--- src/rtl/cpu_pkg.sv ---
// Shared datapath constants and types for the Gambling_CPU
// (data memory, register file and ALU).
package cpu_pkg;

  localparam int DATA_W = 32;
  localparam int ADDR_W = 32;

  typedef logic [DATA_W-1:0] word_t;
  typedef logic [ADDR_W-1:0] addr_t;

endpackage : cpu_pkg

--- src/rtl/data_memory_if.sv ---
// Load/store port between the execute stage (master) and the data memory (slave).
// There is no handshake: the memory accepts one access every cycle.
interface data_memory_if;
  import cpu_pkg::*;

  logic  we;
  addr_t a;
  word_t wd;
  word_t rd;

  modport master (
    output we,
    output a,
    output wd,
    input  rd
  );

  modport slave (
    input  we,
    input  a,
    input  wd,
    output rd
  );

endinterface : data_memory_if

--- src/rtl/data_memory.sv ---
// Word-organised data RAM: synchronous full-word writes, combinational reads.
// The byte address is reduced to a word index; the two low bits and all high bits alias.
module data_memory #(
  parameter int DATA_W = cpu_pkg::DATA_W,
  parameter int ADDR_W = cpu_pkg::ADDR_W,
  parameter int DEPTH  = 64
) (
  input  logic          clk,
  input  logic          rst_n,
  data_memory_if.slave  bus
);

  localparam int IDX_W = $clog2(DEPTH);

  logic [DATA_W-1:0] mem [DEPTH];
  logic [IDX_W-1:0]  idx;

  assign idx = bus.a[IDX_W+1:2];

  // Byte-offset and out-of-range address bits are deliberately ignored.
  logic unused_addr_bits;
  assign unused_addr_bits = ^{bus.a[ADDR_W-1:IDX_W+2], bus.a[1:0]};

  // NOTE: the array is built from flops rather than a RAM macro so that the
  // asynchronous reset can clear every word; a RAM block could not be reset.
  always_ff @(posedge clk or negedge rst_n) begin
    if (!rst_n) begin
      for (int i = 0; i < DEPTH; i++) begin
        mem[i] <= '0;
      end
    end else if (bus.we) begin
      // NOTE: non-blocking so the combinational read sees the old word until
      // the edge has fully resolved.
      mem[idx] <= bus.wd;
    end
  end

  assign bus.rd = mem[idx];

endmodule : data_memory

--- src/flat_wrapper.sv ---
// flat-port wrapper written by rule: the top's interface ports become plain ports
module data_memory_flat 
#(
  parameter int DATA_W = cpu_pkg::DATA_W,
  parameter int ADDR_W = cpu_pkg::ADDR_W,
  parameter int DEPTH  = 64
)
  (clk, rst_n, bus_we, bus_a, bus_wd, bus_rd);
  data_memory_if bus_i ();
  input  logic clk;
  input  logic rst_n;
  input wire logic [$bits(bus_i.we)-1:0] bus_we;
  input wire logic [$bits(bus_i.a)-1:0] bus_a;
  input wire logic [$bits(bus_i.wd)-1:0] bus_wd;
  output wire logic [$bits(bus_i.rd)-1:0] bus_rd;
  assign bus_i.we = bus_we;
  assign bus_i.a = bus_a;
  assign bus_i.wd = bus_wd;
  assign bus_rd = bus_i.rd;
  data_memory #(.DATA_W(DATA_W), .ADDR_W(ADDR_W), .DEPTH(DEPTH)) u_core (.clk(clk), .rst_n(rst_n), .bus(bus_i));
endmodule
--- config.mk ---
export PLATFORM = ihp-sg13g2
export DESIGN_NAME = data_memory_flat
export DESIGN_NICKNAME = d
export VERILOG_FILES = /design/src/rtl/cpu_pkg.sv /design/src/rtl/data_memory_if.sv /design/src/rtl/data_memory.sv /design/src/flat_wrapper.sv
export SDC_FILE = /design/constraint.sdc
export NUM_CORES = 2
export LEC_CHECK = 0
export ABC_AREA = 1
export BUFFER_PORTS_ARGS = -buffer_cell sg13g2_buf_2
export CORE_MARGIN = 18
export CORE_UTILIZATION = 28
export DETAILED_ROUTE_END_ITERATION = 8
export PLACE_DENSITY = 0.41
export SETUP_SLACK_MARGIN = 0.3
export SLEW_MARGIN = 25
export SYNTH_ARGS = -nofsm -noshare
export SYNTH_HDL_FRONTEND = slang
export SYNTH_SLANG_ARGS = --single-unit
--- constraint.sdc ---
create_clock -name clk -period 1.6 [get_ports clk]
set_input_delay 0.32 -clock clk [delete_from_list [all_inputs] [get_ports clk]]
set_output_delay 0.32 -clock clk [all_outputs]
set_load 0.005 [all_outputs]
==> run metrics <==
Setup CP Type in2out; Worst path max stage delay 0.12 ns; Max Buffers Root-to-Sink 4; CP dominant cell by count nand2_2; routability congestion estimate 0.457; #FFs+latches synth 2048; worst reg2reg path endpoint u_core.mem[1006]; Worst-Skew Late Latency 0.50 ns; Rows 217; antenna-violating nets left 0; Avg Synthesized Cell Area 16.2 um2; Synth area leader dfrbpq_1; synthesized area 189000 um2; Total Die Area 736000 um2; placed cell area 208000 um2; Fin. Hold Viols 0; Reg with most FFs u_core.mem; crit path DAT 1.76 ns; GRT Overall Usage 0.0998; Slew Viols, Final 0; Worst Path Required 1.28 ns; I/O Buffers 72; min-delay src bus_wd[11]; Placeable Area 674000 um2; Leak 29400 nW; Iteration-0 DRC Markers 4704; CTS clk-pin slew, worst paths 0.02 ns; Final HPWL DP 457000 um; Fin Clk Skew 0 ns; Worst R2R Path Depth 3; post-synth cell types 20; initial antenna violation count 19; syn nets 11724; Metal3 Usage GRT 0.176; Layout area overhead 23.2%; final cycle utilization of the critical path 1.30; most frequent cells after synthesis nand2_1 (4069), dfrbpq_1 (2048), o21ai_1 (1555); Reg-to-Reg Start u_core.mem[1006]; RSZ-0062 raised after global routing true; I/O Pins 99; final hold slack 0.161 ns; TAP cells 0; status finished, violations left; Routed WL 593000 um; global-route wire length before repair 816000 um; Max Fclk 480 MHz; total power 0.142 W; Setup WS pre-CTS -1.13 ns; ratio of cells with drive above 1 in the final layout 0.256; fin area 233000 um2; top-area cell type share of the netlist area 0.530; vias per cell 6.42; max reg flops 2048; Primary FF master, synth dfrbpq_1; Max-slew headroom 0.802; CP startpoint kind input pin; vias in the first global route 90422; Slowest cell on crit path buf_8; Final setup violation count 34; fin cells 13742; Die W 858 um; max-cap violations 0; Metal4 Track Usage GR 0.00104; drt pass-1 iters 5; Initial Util 0.281; post-synthesis sequential area ratio 0.530; GRT Residual Overflow 0; violated checks max-fanout violations, negative setup slack; synthesized instance count 11657; Max IR drop VDD 59.4 mV; largest net degree at the start of global routing 17; Die Y-Extent 858 um; Synth Warn # 1; WL per Instance 43.1 um; clock tree sinks 2048; hold depth 4; crit path cell chain buf_16 > buf_16 > inv_8 > nor2b_2 > buf_8 > buf_8 > buf_16 > nand2_1 > o21ai_1 > nor2_1 > nand2_2 > nand2_2 > nand2_2 > nor2_2 > buf_8 > nand2_2 > buf_2; fin crit period 2.08 ns; placed cells 13283; Worst Hold Class in2reg; biggest regs u_core.mem: 2048 flops; via count 88173; top cells by area, synth dfrbpq_1 (53%), nand2_1 (16%), o21ai_1 (7.5%), buf_8 (5.3%), nand3_1 (3.9%); GR Metal2 Demand/Resource 0.226; CTS tree built; WHS Endpoint u_core.mem[1483]; CTS H-tree depth 6; max-fanout violation count 5; final worst slack -0.485 ns; crit end category output port; flop2flop setup slack 1.08 ns; CP Max Fanout 8; GRT Max-Usage Layer Metal2; most frequent cell after synthesis nand2_1; nets 13777; CTS Root Cell buf_16; TritonCTS Buffers 326; Worst Max-Slew Pin Slew 0.495 ns; # DRC 0; pwr dens 611 nW/um2
[stage by stage]
stage                     utilization  setup TNS (ns)
after floorplan                     -               0
after global placement          0.308         -948.20
after detailed placement        0.308         -967.84
after CTS                       0.340          -17.56
after global routing            0.346          -18.95
final                           0.346          -13.66
[report_power, final]
group | total (W) | internal [W] | switching (W)
Clock | 0.0484 | 0.0311 | 0.0173
Combinational | 0.0123 | 0.00532 | 0.00696
Sequential | 0.0818 | 0.0791 | 0.00266
[cell type report]
class	instances	area [um2]
timing repair buffer	2777	45100
clock inverter	2	10.9
sequential	2048	100000
inverter	66	408
multi-input combinational	8491	71700
clock buffer	342	15500
antenna	16	87.1
fill	43227	441000
[cells in the final DEF, fill, tap and decap left out, drive strengths merged]
cell type,n
nand3,812
nor2,1109
o21ai,1555
a21oi,512
nor2b,2
antennanp,16
and2,2
nand2,4483
dfrbpq,2048
nor3,16
dlygate4sd3,4
inv,68
buf,3115
[timing repair]
item | 4_1_cts | 5_1_grt
hold endpoints to repair | 16 | 0
endpoints found under the setup margin | 1287 | 811
hold buffers | 4 | 0
resized for setup | 703 | 507
pin swaps | 207 | 266
setup buffers | 55 | 40
[cells by family (layout without fill, tap and decap cells)]
group	Yosys count	in the layout	share of synthesized area
and+or+nand+nor	6424	6424	0.267
DFF	2048	2048	0.530
buffers and inverters	1118	3187	0.104
other	0	16	0
AOI/OAI and AO/OA	2067	2067	0.0991
[how the worst max path moves through the flow]
stage | from | end | slack (ns) | depth (start not counted)
after floorplan | bus_a[3] | bus_rd[1] | 0.14 | 14
after global placement | bus_a[4] | bus_rd[27] | -1.00 | 15
after detailed placement | bus_a[3] | bus_rd[6] | -1.13 | 17
after CTS | bus_a[2] | bus_rd[13] | -0.59 | 17
after global routing | bus_a[2] | bus_rd[18] | -0.63 | 17
final | bus_a[2] | bus_rd[14] | -0.48 | 17
[per-layer routing]
metal / part of all wire / routed length [um] / vias up
Metal1: - / - / 43497
Metal2: 0.50 / 295000 / 43235
Metal3: 0.48 / 284000 / 1421
Metal4: 0.021 / 12600 / 20
Metal5: 0.00037 / 220 / -
[worst max-delay path, delay by kind of cell]
family | cells | cell delay (ns)
compound gates | 1 | 0.07
simple gates | 8 | 0.68
buf+inv | 8 | 0.67
Power figures use the tool's default switching activity.
